$ cat src/rtl/error_checking_pkg.sv
// Shared definitions for the OBC error-checking pipeline.
// Contents:
//   Q_WIDTH           question/answer width
//   state_e           challenge sequencer states (IDLE/ISSUE/FORWARD/NEXT)
//   LFSR_TAP_HI/LO    feedback taps of the x^4+x^3+1 question generator
//   expected_answer() reference OBC response, shared with the checker side
package error_checking_pkg;

  localparam int unsigned Q_WIDTH = 4;

  typedef enum logic [1:0] {
    IDLE    = 2'd0,
    ISSUE   = 2'd1,
    FORWARD = 2'd2,
    NEXT    = 2'd3
  } state_e;

  localparam int unsigned LFSR_TAP_HI = 3;
  localparam int unsigned LFSR_TAP_LO = 2;

  function automatic logic [Q_WIDTH-1:0] expected_answer(input logic [Q_WIDTH-1:0] q);
    return {q[3] ^ q[2], q[2] ^ q[1], q[1] ^ q[0], ~q[0]};
  endfunction

endpackage

$ cat src/rtl/question_lfsr.sv
// 4-bit Fibonacci LFSR (x^4+x^3+1) producing the question sequence.
// Ports:
//   clk      in   system clock, rising edge
//   reset    in   asynchronous active-high reset, reloads the seed
//   advance  in   step the sequence by one on the next rising edge
//   q        out  current LFSR value (never zero)
module question_lfsr
  import error_checking_pkg::*;
#(
  parameter logic [Q_WIDTH-1:0] SEED = 4'b1001
) (
  input  logic               clk,
  input  logic               reset,
  input  logic               advance,
  output logic [Q_WIDTH-1:0] q
);

  // An all-zero seed would lock the register up, so substitute 0001.
  localparam logic [Q_WIDTH-1:0] SEED_EFF = (SEED == '0) ? 4'b0001 : SEED;

  logic [Q_WIDTH-1:0] r_lfsr;
  logic               w_feedback;

  assign w_feedback = r_lfsr[LFSR_TAP_HI] ^ r_lfsr[LFSR_TAP_LO];

  always_ff @(posedge clk or posedge reset) begin
    if (reset) begin
      r_lfsr <= SEED_EFF;
    end else if (advance) begin
      r_lfsr <= {r_lfsr[Q_WIDTH-2:0], w_feedback};
    end
  end

  assign q = r_lfsr;

endmodule

$ cat src/rtl/challenge_sequencer.sv
// Challenge sequencer: issues LFSR questions to the OBC, waits (with timeout)
// for the answer and forwards each (question, answer, timeout) triple to the
// checker over a valid/ready handshake, for ROUNDS rounds per run.
// Ports:
//   clk, reset                      clock / asynchronous active-high reset
//   start                           begin a run (only honoured in IDLE)
//   question, q_valid               question presented to the OBC
//   answer_obc, ans_valid           OBC answer strobe (only honoured in ISSUE)
//   chk_valid, chk_ready            handshake towards the checker
//   chk_question/answer/timeout     forwarded triple, held until accepted
//   busy, done, round_idx           status: not idle, end-of-run pulse, round
module challenge_sequencer
  import error_checking_pkg::*;
#(
  parameter logic [Q_WIDTH-1:0] SEED           = 4'b1001,
  parameter int unsigned        TIMEOUT_CYCLES = 16,
  parameter int unsigned        ROUNDS         = 10
) (
  input  logic               clk,
  input  logic               reset,
  input  logic               start,
  output logic [Q_WIDTH-1:0] question,
  output logic               q_valid,
  input  logic [Q_WIDTH-1:0] answer_obc,
  input  logic               ans_valid,
  output logic               chk_valid,
  input  logic               chk_ready,
  output logic [Q_WIDTH-1:0] chk_question,
  output logic [Q_WIDTH-1:0] chk_answer,
  output logic               chk_timeout,
  output logic               busy,
  output logic               done,
  output logic [3:0]         round_idx
);

  localparam logic [7:0] LAST_TICK  = 8'(TIMEOUT_CYCLES - 1);
  localparam logic [3:0] LAST_ROUND = 4'(ROUNDS - 1);

  state_e             r_state;
  logic [7:0]         r_timer;
  logic [3:0]         r_round;
  logic               r_q_valid;
  logic               r_chk_valid;
  logic               r_busy;
  logic               r_done;
  logic               r_chk_timeout;
  logic [Q_WIDTH-1:0] r_chk_question;
  logic [Q_WIDTH-1:0] r_chk_answer;

  logic               w_advance;
  logic [Q_WIDTH-1:0] w_lfsr_q;

  // The sequence only moves once a round has been accepted.
  assign w_advance = (r_state == NEXT);

  question_lfsr #(
    .SEED (SEED)
  ) u_lfsr (
    .clk     (clk),
    .reset   (reset),
    .advance (w_advance),
    .q       (w_lfsr_q)
  );

  always_ff @(posedge clk or posedge reset) begin
    if (reset) begin
      r_state        <= IDLE;
      r_timer        <= '0;
      r_round        <= '0;
      r_q_valid      <= 1'b0;
      r_chk_valid    <= 1'b0;
      r_busy         <= 1'b0;
      r_done         <= 1'b0;
      r_chk_timeout  <= 1'b0;
      r_chk_question <= '0;
      r_chk_answer   <= '0;
    end else begin
      r_done <= 1'b0;
      unique case (r_state)
        IDLE: begin
          if (start) begin
            r_state   <= ISSUE;
            r_round   <= '0;
            r_timer   <= '0;
            r_q_valid <= 1'b1;
            r_busy    <= 1'b1;
          end
        end
        ISSUE: begin
          r_timer <= r_timer + 8'd1;
          // An answer on the timeout cycle still counts as an answer.
          if (ans_valid) begin
            r_chk_question <= w_lfsr_q;
            r_chk_answer   <= answer_obc;
            r_chk_timeout  <= 1'b0;
            r_q_valid      <= 1'b0;
            r_chk_valid    <= 1'b1;
            r_state        <= FORWARD;
          end else if (r_timer == LAST_TICK) begin
            r_chk_question <= w_lfsr_q;
            r_chk_answer   <= '0;
            r_chk_timeout  <= 1'b1;
            r_q_valid      <= 1'b0;
            r_chk_valid    <= 1'b1;
            r_state        <= FORWARD;
          end
        end
        FORWARD: begin
          if (chk_ready) begin
            r_chk_valid <= 1'b0;
            r_state     <= NEXT;
            // done is visible during the final NEXT cycle.
            if (r_round == LAST_ROUND) begin
              r_done <= 1'b1;
            end
          end
        end
        NEXT: begin
          r_timer <= '0;
          if (r_round == LAST_ROUND) begin
            r_round <= '0;
            r_busy  <= 1'b0;
            r_state <= IDLE;
          end else begin
            r_round   <= r_round + 4'd1;
            r_q_valid <= 1'b1;
            r_state   <= ISSUE;
          end
        end
        default: r_state <= IDLE;
      endcase
    end
  end

  assign question     = w_lfsr_q;
  assign q_valid      = r_q_valid;
  assign chk_valid    = r_chk_valid;
  assign chk_question = r_chk_question;
  assign chk_answer   = r_chk_answer;
  assign chk_timeout  = r_chk_timeout;
  assign busy         = r_busy;
  assign done         = r_done;
  assign round_idx    = r_round;

endmodule

$ cat config.mk
export PLATFORM = asap7
export DESIGN_NAME = challenge_sequencer
export DESIGN_NICKNAME = d
export VERILOG_FILES = /design/src/rtl/error_checking_pkg.sv /design/src/rtl/question_lfsr.sv /design/src/rtl/challenge_sequencer.sv
export SDC_FILE = /design/constraint.sdc
export NUM_CORES = 1
export LEC_CHECK = 0
export BUFFER_PORTS_ARGS = -buffer_cell BUFx2_ASAP7_75t_R
export CAP_MARGIN = 15
export CELL_PAD_IN_SITES_DETAIL_PLACEMENT = 1
export CELL_PAD_IN_SITES_GLOBAL_PLACEMENT = 2
export CORE_MARGIN = 2
export CORE_UTILIZATION = 42
export CORNER = BC
export CTS_BUF_LIST = BUFx8_ASAP7_75t_R
export CTS_CLUSTER_DIAMETER = 8
export CTS_CLUSTER_SIZE = 8
export DETAILED_ROUTE_END_ITERATION = 10
export GPL_TIMING_DRIVEN = 0
export PLACE_DENSITY_LB_ADDON = 0.1
export SYNTH_ARGS = -nofsm -noshare
export SYNTH_HDL_FRONTEND = slang
export SYNTH_SLANG_ARGS = --single-unit
$ cat constraint.sdc
# times in ps, capacitances in fF
create_clock -name clk -period 450 [get_ports clk]
set_clock_uncertainty 20 [all_clocks]
set_input_delay 0 -clock clk [delete_from_list [all_inputs] [get_ports clk]]
set_output_delay 0 -clock clk [all_outputs]
set_load 5 [all_outputs]
==> out/results.ini, run 1 <==
[synthesis]
yosysWarnings=1
synth_cell_type_count=33
synth.area.top_cells=DFFASRHQNx1 (50%), INVx1 (5.8%), OA21x2 (4.8%)
synth_top_area_cell=DFFASRHQNx1
synth_top_flop_cell=DFFASRHQNx1
synth-async-reset-ratio_pct=100
synth.top_cell.area_share_pct=50.2
synth_cells=161
synth_commonest_cells=DFFASRHQNx1 (31), INVx1 (31), NAND2x1 (12)
synth_area_sq_um=23.4
synth-seq-cells=31
seq_area_frac_synth_pct=50.2
avgSynthCellArea_sq_um=0.146

[clock_tree]
cts-htree-levels=2
cts_setup_buffers=0
cts.clk_slew.worst_paths_ps=11
cts-buffers-inserted=5
ctsResizeCount=0
cts_sinks=31
cts_tree=done
clk_latency_ps=36
clk_path_buf_depth=2
root_buffer=BUFx8
hold_buffers=30

[sta]
fin_ws_ps=244
rsz0062_at_grt=false
max_slew_margin_pct=37.3
setup_viol=0
fmax_mhz=4850
finalCritPeriodShare_pct=45.9
post-route-min-period_ps=206
maxSlewViolCount=0
hold_violations=0
tightestPinTransition_ps=201
setup-tns-final_ps=0

[cells_and_area]
syn_to_final_growth_pct=35.1
drive_above_1_share_pct=38.5
regArea_sq_um=11.8
fin_nets=265
multi_input_area_sq_um=9.55
diodes=0
nFillCells=414

[drt]
drc=0
first_iter_violations=62
vias=1847
wl_microns=537
viasPerCell=5.94
post_drt_wl_per_cell_microns=1.73
first_pass_iters=4
final_antenna_net_count=0

[setup_path]
cp_top_family=flip-flops
worstPathRequired_ps=453
crit_chain=AND4x1 > AO31x2 > NAND2x1 > AO32x1 > BUFx2
slowest_stage=DFFASRHQNx1
cp_max_fo=9
cp-start-kind=flop
arrival_ps=209
max_stage_delay_ps=55
crit_path_end_kind=flop
critPathLaunch=r_timer[4]$_DFFE_PP0P_
crit_type=reg2reg
r2r_start=r_timer[4]$_DFFE_PP0P_
crit_buf_inv=1

[placed_design]
gp_congestion=0.566
numPortBuffers=28
dp_slack_ps=253
hpwl_microns=374

[global_routing]
grt_usage_pct=5.18
grt_start_max_net_pins=32
grt_pass1_wl_microns=898
grt_pass1_vias=1858
grt_overflow=0

[worst_hold_path]
worstHoldPathType=in2reg
hp-start=ans_valid

[pwr]
p_per_area_nw_per_um2=17000
p_leak_nw=14.9
peakVddDrop_mv=2.87
power_w=0.000538

[floorplanning]
initial_core_util_pct=43.4
die-area_sq_um=132
ios=30
die_h_microns=11.5
core.rowCount=27
die_w_microns=11.5
coreArea_sq_um=53.9

[flow_run]
maxCapViolCount=0

[status]
status=finished, final reports clean

[per-layer routing]
layer  wire length, microns  GRT usage, %  share of wire [%]  vias up
M4                       28          1.40                5.2       32
M1                        -             -                  -      700
M3                      295          11.5                 55       87
M2                      191          10.2                 36     1028
M7                        0             0                  0        -
M6                        0             0                  0        0
M5                       20          1.78                3.7        0
[area by class of cell]
type | instances | area share (%)
Inverter | 32 | 4.47
Tie cell | 31 | 4.28
Clock buffer | 5 | 2.76
Tap cell | 54 | 4.97
Timing Repair Buffer | 58 | 13.4
Buffer | 8 | 2.12
Multi-Input combinational cell | 89 | 30.2
Sequential cell | 31 | 37.1
Clock inverter | 3 | 0.737
[kinds of logic after synthesis]
kind of cell	share of synthesized area, %
AO/OA/AOI/OAI	23.2
other	0.187
AND/OR/NAND/NOR	15.4
buffers and inverters	8.90
flip-flops	50.2
XOR/XNOR	2.12
[worst min-delay path, stage by stage]
cell and delay, ps:
BUFx2 10, BUFx2 11, BUFx2 13, BUFx2 17
AOI22x1 6, BUFx2 13
[flip-flops by register name, summed over array words and instances (netlist names), 2 cells and up]
signal and cells:
r_timer 8, chk_answer 4, chk_question 4, round_idx 4, u_lfsr.q 4, r_state 2
[final timing paths]
path / slack [ps] / end / cells past startpoint
setup / recovery: 244 / chk_answer[2]$_DFFE_PP0P_ / 5
hold / removal: 4 / chk_timeout$_DFFE_PP0P_ / 6
setup reg to reg: 244 / chk_answer[2]$_DFFE_PP0P_ / 5
hold reg to reg: 22 / busy$_DFFE_PP0P_ / 1
max in group asynchronous: 333 / u_lfsr.q[0]$_DFFE_PP1P_ / 3
min in group asynchronous: 8 / chk_answer[0]$_DFFE_PP0P_ / 3
[power by group]
group          switching, W  internal, W  total [W]  leakage [nW]
clock network     0.0000417    0.0000538  0.0000955         0.924
registers         0.0000232     0.000139   0.000162          3.50
logic              0.000163     0.000117   0.000280          10.4
[through the flow]
step	instance area, sq um	hold WS [ps]	utilization (%)	std cells
2_1_floorplan	24.7	-24.5	-	191
3_3_place_gp	28.4	-6.19	52.6	273
3_5_place_dp	28.4	-5.51	52.6	273
4_1_cts	31.7	2.69	58.7	311
5_1_grt	31.7	3.37	58.7	311
6_report	31.7	4.04	58.7	311
[cells in the final DEF (no fill, tap or decap), drive strengths merged, types with 5 or more instances in the layout]
cell type and n:
AO21 11, OR3 9, OAI21 5, DFFASRHQN 31, INV 35, AO32 9
NAND2 12, BUF 71, OA21 11, TIEHI 31
(Power assumes the default switching activity.)
==> inputs of run 2 (changes only) <==
- CORE_UTILIZATION: 42 -> 39
- clock period: 450 -> 210 ps (I/O delays scaled with it)
==> run 2 against run 1 <==
Compared with the run above:
- core utilization shrank 4.2 points
- fmax grew 3.8%
- die area grew 5.0%
- final cell count grew 0.32%
- register-to-register slack lost 230 ps
==> out/results.ini, run 2 (synthesized netlist as in run 1, its figures left out) <==
[global_routing]
grt_start_max_net_pins=32  ; unchanged
grt_pass1_vias=1784  ; -4.0%
grt_usage_pct=4.91  ; -0.26 points
grt_pass1_wl_microns=876  ; -2.4%
grt_overflow=0  ; unchanged

[cells_and_area]
drive_above_1_share_pct=38.3  ; -0.24 points
diodes=0  ; unchanged
fin_area_sq_um=31.6  ; -0.23%
nFillCells=434  ; +4.8%
largest_register_ffs=8  ; unchanged
largest_register=r_timer
regArea_sq_um=11.8  ; unchanged
fin_nets=264  ; -0.38%
multi_input_area_sq_um=9.55  ; unchanged
syn_to_final_growth_pct=34.8
mostFrequentLayoutCell=BUFx2
final_cell_mix=BUFx2 (63), INVx1 (31), DFFASRHQNx1 (31), TIEHIx1 (31), NAND2x1 (12)

[sta]
setup_viol=0  ; unchanged
tightestPinTransition_ps=201  ; +0.332 ps
hold_violations=0  ; unchanged
maxSlewViolCount=0  ; unchanged
finalCritPeriodShare_pct=94.7  ; +49 points
setup-tns-final_ps=0  ; unchanged
post-route-min-period_ps=199  ; -7.50 ps
rsz0062_at_grt=false
max_slew_margin_pct=37.2  ; -0.10 points
fin_ws_ps=11.1  ; -232 ps
whs_ps=3.20  ; -0.839 ps
fmax_mhz=5030  ; +3.8%

[pwr]
p_per_area_nw_per_um2=35500  ; +110%
power_w=0.00112  ; +110%
peakVddDrop_mv=6.03  ; +110%
p_leak_nw=14.7  ; -0.96%

[floorplanning]
die_h_microns=11.8  ; +2.5%
die-area_sq_um=138  ; +5.0%
initial_core_util_pct=40.4  ; -3.0 points
ios=30  ; unchanged
core.rowCount=28  ; +3.7%
coreArea_sq_um=58.0  ; +7.5%
die_w_microns=11.8  ; +2.5%

[placed_design]
gp_congestion=0.584  ; +3.3%
dp_slack_ps=12.0  ; -241 ps
numPortBuffers=28  ; unchanged
hpwl_microns=380  ; +1.7%
place_area_sq_um=28.4  ; +0.21%

[drt]
drc=0  ; unchanged
m2_length_microns=211  ; +10%
dr_wl_m3_microns=291  ; -1.4%
vias=1866  ; +1.0%
viasPerCell=5.98  ; +0.70%
wl_microns=552  ; +2.8%
post_drt_wl_per_cell_microns=1.77  ; +2.5%
first_iter_violations=47  ; -24%
wl_m4_microns=40  ; +43%
final_antenna_net_count=0  ; unchanged
first_pass_iters=3  ; -1

[setup_path]
rrSetupSlack_ps=11  ; -232 ps
r2r_start=r_timer[2]$_DFFE_PP0P_
arrival_ps=201  ; -8 ps
cp_max_fo=6  ; -3
crit_path_end_kind=flop
ff2ff_path_depth=4  ; -1
crit_type=reg2reg
reg2reg_to=r_timer[7]$_DFFE_PP0P_
cp-start-kind=flop
worstPathRequired_ps=212  ; -241 ps

[clock_tree]
root_buffer=BUFx8
cts_tree=done
cts-htree-levels=2  ; unchanged
cts-buffers-inserted=5  ; unchanged
cts_setup_buffers=0  ; unchanged
cts.clk_slew.worst_paths_ps=11  ; about the same
clk_latency_ps=35  ; about the same
clk_path_buf_depth=2  ; unchanged
cts_sinks=31  ; unchanged

[worst_hold_path]
hold_end=chk_answer[1]$_DFFE_PP0P_
worstHoldPathType=in2reg
whs_path_depth=5  ; -1
hp-start=ans_valid

[status]
status=finished, final reports clean

[flow_run]
maxCapViolCount=0  ; unchanged

-- run 2: changes by cell type in the layout (fill, tap and decap cells not counted), sizes merged --
cell | before | now
BUF | 71 | 70
-- run 2: where the power goes --
part / internal, W / switching (W)
combinational: 0.000235 / 0.000343
clock: 0.000112 / 0.0000838
sequential: 0.000298 / 0.0000503
total: 0.000645 / 0.000477
-- run 2: what timing repair did --
action	CTS	global route
resized for setup	0	0
hold buffers	29	0
hold endpoints to repair	53	0
endpoints found under the setup margin	0	0
-- run 2: metrics by stage --
| stage | util (%) | instances |
|---|---|---|
| global placement | 49.0 | 275 |
| floorplan | - | 191 |
| global route | 54.5 | 312 |
| finish | 54.5 | 312 |
| CTS | 54.5 | 312 |
| detailed placement | 49.0 | 275 |
-- run 2: final cells by class --
| type | count | area share [%] |
|---|---|---|
| Sequential cell | 31 | 37.2 |
| Timing Repair Buffer | 57 | 13.2 |
| Tap cell | 56 | 5.17 |
| Clock inverter | 3 | 0.554 |
| Multi-Input combinational cell | 89 | 30.2 |
| Inverter | 32 | 4.48 |
| Clock buffer | 5 | 2.77 |
| Buffer | 8 | 2.12 |
| Tie cell | 31 | 4.29 |
-- run 2: how the worst max path moves through the flow --
stage,startpoint,slack [ps],endpoint,cells after the start
floorplan,r_timer[0]$_DFFE_PP0P_,19,r_timer[7]$_DFFE_PP0P_,5
global placement,r_timer[0]$_DFFE_PP0P_,14,r_timer[7]$_DFFE_PP0P_,5
detailed placement,r_timer[2]$_DFFE_PP0P_,12,r_timer[7]$_DFFE_PP0P_,4
CTS,r_timer[2]$_DFFE_PP0P_,11,r_timer[7]$_DFFE_PP0P_,4
global route,r_timer[2]$_DFFE_PP0P_,7,r_timer[7]$_DFFE_PP0P_,4
finish,r_timer[2]$_DFFE_PP0P_,11,r_timer[7]$_DFFE_PP0P_,4
-- run 2: layer usage --
layer	share of wire, %	track usage, %	up-vias
M6	0	0	0
M1	-	-	697
M3	53	10.6	65
M4	7.2	2.32	18
M2	38	9.82	1086
M7	0	0	-
M5	1.6	1.10	0
-- run 2: worst max-delay path, cell delays in order, from the launching register on --
cell and delay, ps:
DFFASRHQNx1 56, OR4x2 44, OR4x1 34, XNOR2x1 19, OAI22x1 11
==> inputs of run 3 (changes only) <==
- BUFFER_PORTS_ARGS: -buffer_cell BUFx2_ASAP7_75t_R -> -buffer_cell BUFx3_ASAP7_75t_R
- CTS_CLUSTER_DIAMETER: 8 -> 10
==> run 3 against run 2 <==
Compared with the run above:
- clock-buffer cell count did not move
- core utilization is 0.65 points higher
- via count down 1.7%
- fmax is 0.74% lower
- worst setup slack worse by 1.5 ps
- clock power is 3% lower
- sequential power hardly changed
- sequential share of layout area decreased by 0.44 points
- sequential cell count is the same
- non-clock buffer count is the same
- total power grew 1.9%
==> out/results.ini, run 3 (synthesized netlist as in run 1, its figures left out) <==
[cells_and_area]
largest_register=r_timer
final_cell_mix=BUFx2 (35), INVx1 (33), DFFASRHQNx1 (31), TIEHIx1 (31), BUFx3 (29)
fin_nets=264  ; unchanged
mostFrequentLayoutCell=BUFx2
syn_to_final_growth_pct=36.4
diodes=0  ; unchanged
largest_register_ffs=8  ; unchanged
drive_above_1_share_pct=37.5  ; -0.78 points

[floorplanning]
coreArea_sq_um=58.0  ; unchanged
core.rowCount=28  ; unchanged
die-area_sq_um=138  ; unchanged
ios=30  ; unchanged
die_w_microns=11.8  ; unchanged
initial_core_util_pct=40.4  ; unchanged
die_h_microns=11.8  ; unchanged

[placed_design]
hpwl_microns=393  ; +3.5%
numPortBuffers=28  ; unchanged
gp_congestion=0.584  ; about the same

[setup_path]
crit_chain=OR4x2 > OR4x1 > XNOR2x1 > OAI22x1
reg2reg_to=r_timer[7]$_DFFE_PP0P_
slowest_stage=DFFASRHQNx1
max_stage_delay_ps=57  ; about the same
cp_max_fo=6  ; unchanged
worstPathRequired_ps=212  ; about the same
cp-start-kind=flop
rrSetupSlack_ps=10  ; about the same
arrival_ps=202  ; about the same
crit_type=reg2reg
crit_path_end_kind=flop
r2r_start=r_timer[2]$_DFFE_PP0P_
ff2ff_path_depth=4  ; unchanged

[pwr]
p_leak_nw=15.5  ; +5.0%
p_per_area_nw_per_um2=35800  ; +0.65%
peakVddDrop_mv=6.24  ; +3.5%

[drt]
wl_microns=561  ; +1.6%
post_drt_wl_per_cell_microns=1.80  ; +1.6%
highest_layer=M5
final_antenna_net_count=0  ; unchanged
m2_length_microns=202  ; -4.3%
drc=0  ; unchanged
viasPerCell=5.88  ; -1.7%
first_pass_iters=4  ; +1
first_iter_violations=17  ; -64%
wl_m4_microns=44  ; +10%
dr_wl_m3_microns=302  ; +3.8%
vias=1835  ; -1.7%

[flow_run]
maxCapViolCount=0  ; unchanged

[global_routing]
grt_usage_pct=4.96  ; +0.046 points
grt_pass1_wl_microns=880  ; +0.46%
grt_start_max_net_pins=32  ; unchanged
grt_pass1_vias=1820  ; +2.0%
grt_overflow=0  ; unchanged

[clock_tree]
cts_tree=done
clk_path_buf_depth=2  ; unchanged
cts-buffers-inserted=5  ; unchanged
cts_sinks=31  ; unchanged
cts-htree-levels=2  ; unchanged
clk_latency_ps=35  ; about the same
cts.clk_slew.worst_paths_ps=11  ; about the same
ctsResizeCount=0  ; unchanged
root_buffer=BUFx8

[sta]
fmax_mhz=4990  ; -0.74%
max_slew_margin_pct=37.7  ; +0.53 points
whs_ps=3.54  ; +0.348 ps
tightestPinTransition_ps=199  ; -1.68 ps
hold_violations=0  ; unchanged
post-route-min-period_ps=200  ; +1.48 ps
setup-tns-final_ps=0  ; unchanged
finalCritPeriodShare_pct=95.4  ; +0.70 points
maxSlewViolCount=0  ; unchanged
setup_viol=0  ; unchanged
rsz0062_at_grt=false

[worst_hold_path]
worstHoldPathType=in2reg
whs_path_depth=6  ; +1
hold_end=chk_timeout$_DFFE_PP0P_
hp-start=ans_valid

[status]
status=finished, final reports clean

## run 3: cell types whose count changed in the layout (fill, tap and decap cells not counted)
cell / delta
INVx2: -2
INVx1: +2
BUFx2: -28
BUFx3: +28
## run 3: what timing repair did
action | 4_1_cts | 5_1_grt
endpoints found under the setup margin | 0 | 0
setup buffers | 0 | 0
hold endpoints to repair | 55 | 0
hold buffers | 29 | 0
## run 3: per-stage QoR
step | cells | area, sq um | total power, W | setup slack, ps | utilization (%)
floorplan | 191 | 24.7 | 0.000804 | 18.9 | -
global placement | 275 | 28.8 | 0.000933 | 13.9 | 49.7
detailed placement | 275 | 28.8 | 0.000944 | 11.3 | 49.7
CTS | 312 | 32.0 | 0.00115 | 10.3 | 55.1
global route | 312 | 32.0 | 0.00118 | 6.07 | 55.1
finish | 312 | 32.0 | 0.00114 | 9.63 | 55.1
## run 3: worst max-delay path by stage
stage                           startpoint                      to  depth (start not counted)
finish              r_timer[2]$_DFFE_PP0P_  r_timer[7]$_DFFE_PP0P_                          4
floorplan           r_timer[0]$_DFFE_PP0P_  r_timer[7]$_DFFE_PP0P_                          5
global placement    r_timer[0]$_DFFE_PP0P_  r_timer[7]$_DFFE_PP0P_                          5
detailed placement  r_timer[2]$_DFFE_PP0P_  r_timer[7]$_DFFE_PP0P_                          4
global route        r_timer[2]$_DFFE_PP0P_  r_timer[7]$_DFFE_PP0P_                          4
CTS                 r_timer[2]$_DFFE_PP0P_  r_timer[7]$_DFFE_PP0P_                          4
## run 3: critical path, delay by kind of cell, from the launching register on
kind	cells	cell delay (ps)
AOI/OAI and AO/OA	1	12
and+or+nand+nor	2	78
DFF	1	57
xor gates and xnor gates	1	19
## run 3: final cells by class
class	count	area [sq um]
buffer	8	0.671
tie	31	1.36
timing repair buffer	57	4.56
clock buffer	5	0.875
multi-input combinational	89	9.55
sequential	31	11.8
tap	56	1.63
fill	439	26.0
clock inverter	3	0.146
inverter	32	1.41
## run 3: layer usage
metal	vias to the layer above	global-route usage, %
M1	697	-
M2	1047	9.17
M3	71	11.2
M4	20	2.44
M5	0	1.10
M6	0	0
M7	-	0
## run 3: power by group
group	internal, W	switching [W]
Clock	0.000111	0.0000789
Combinational	0.000257	0.000348
Sequential	0.000298	0.0000502
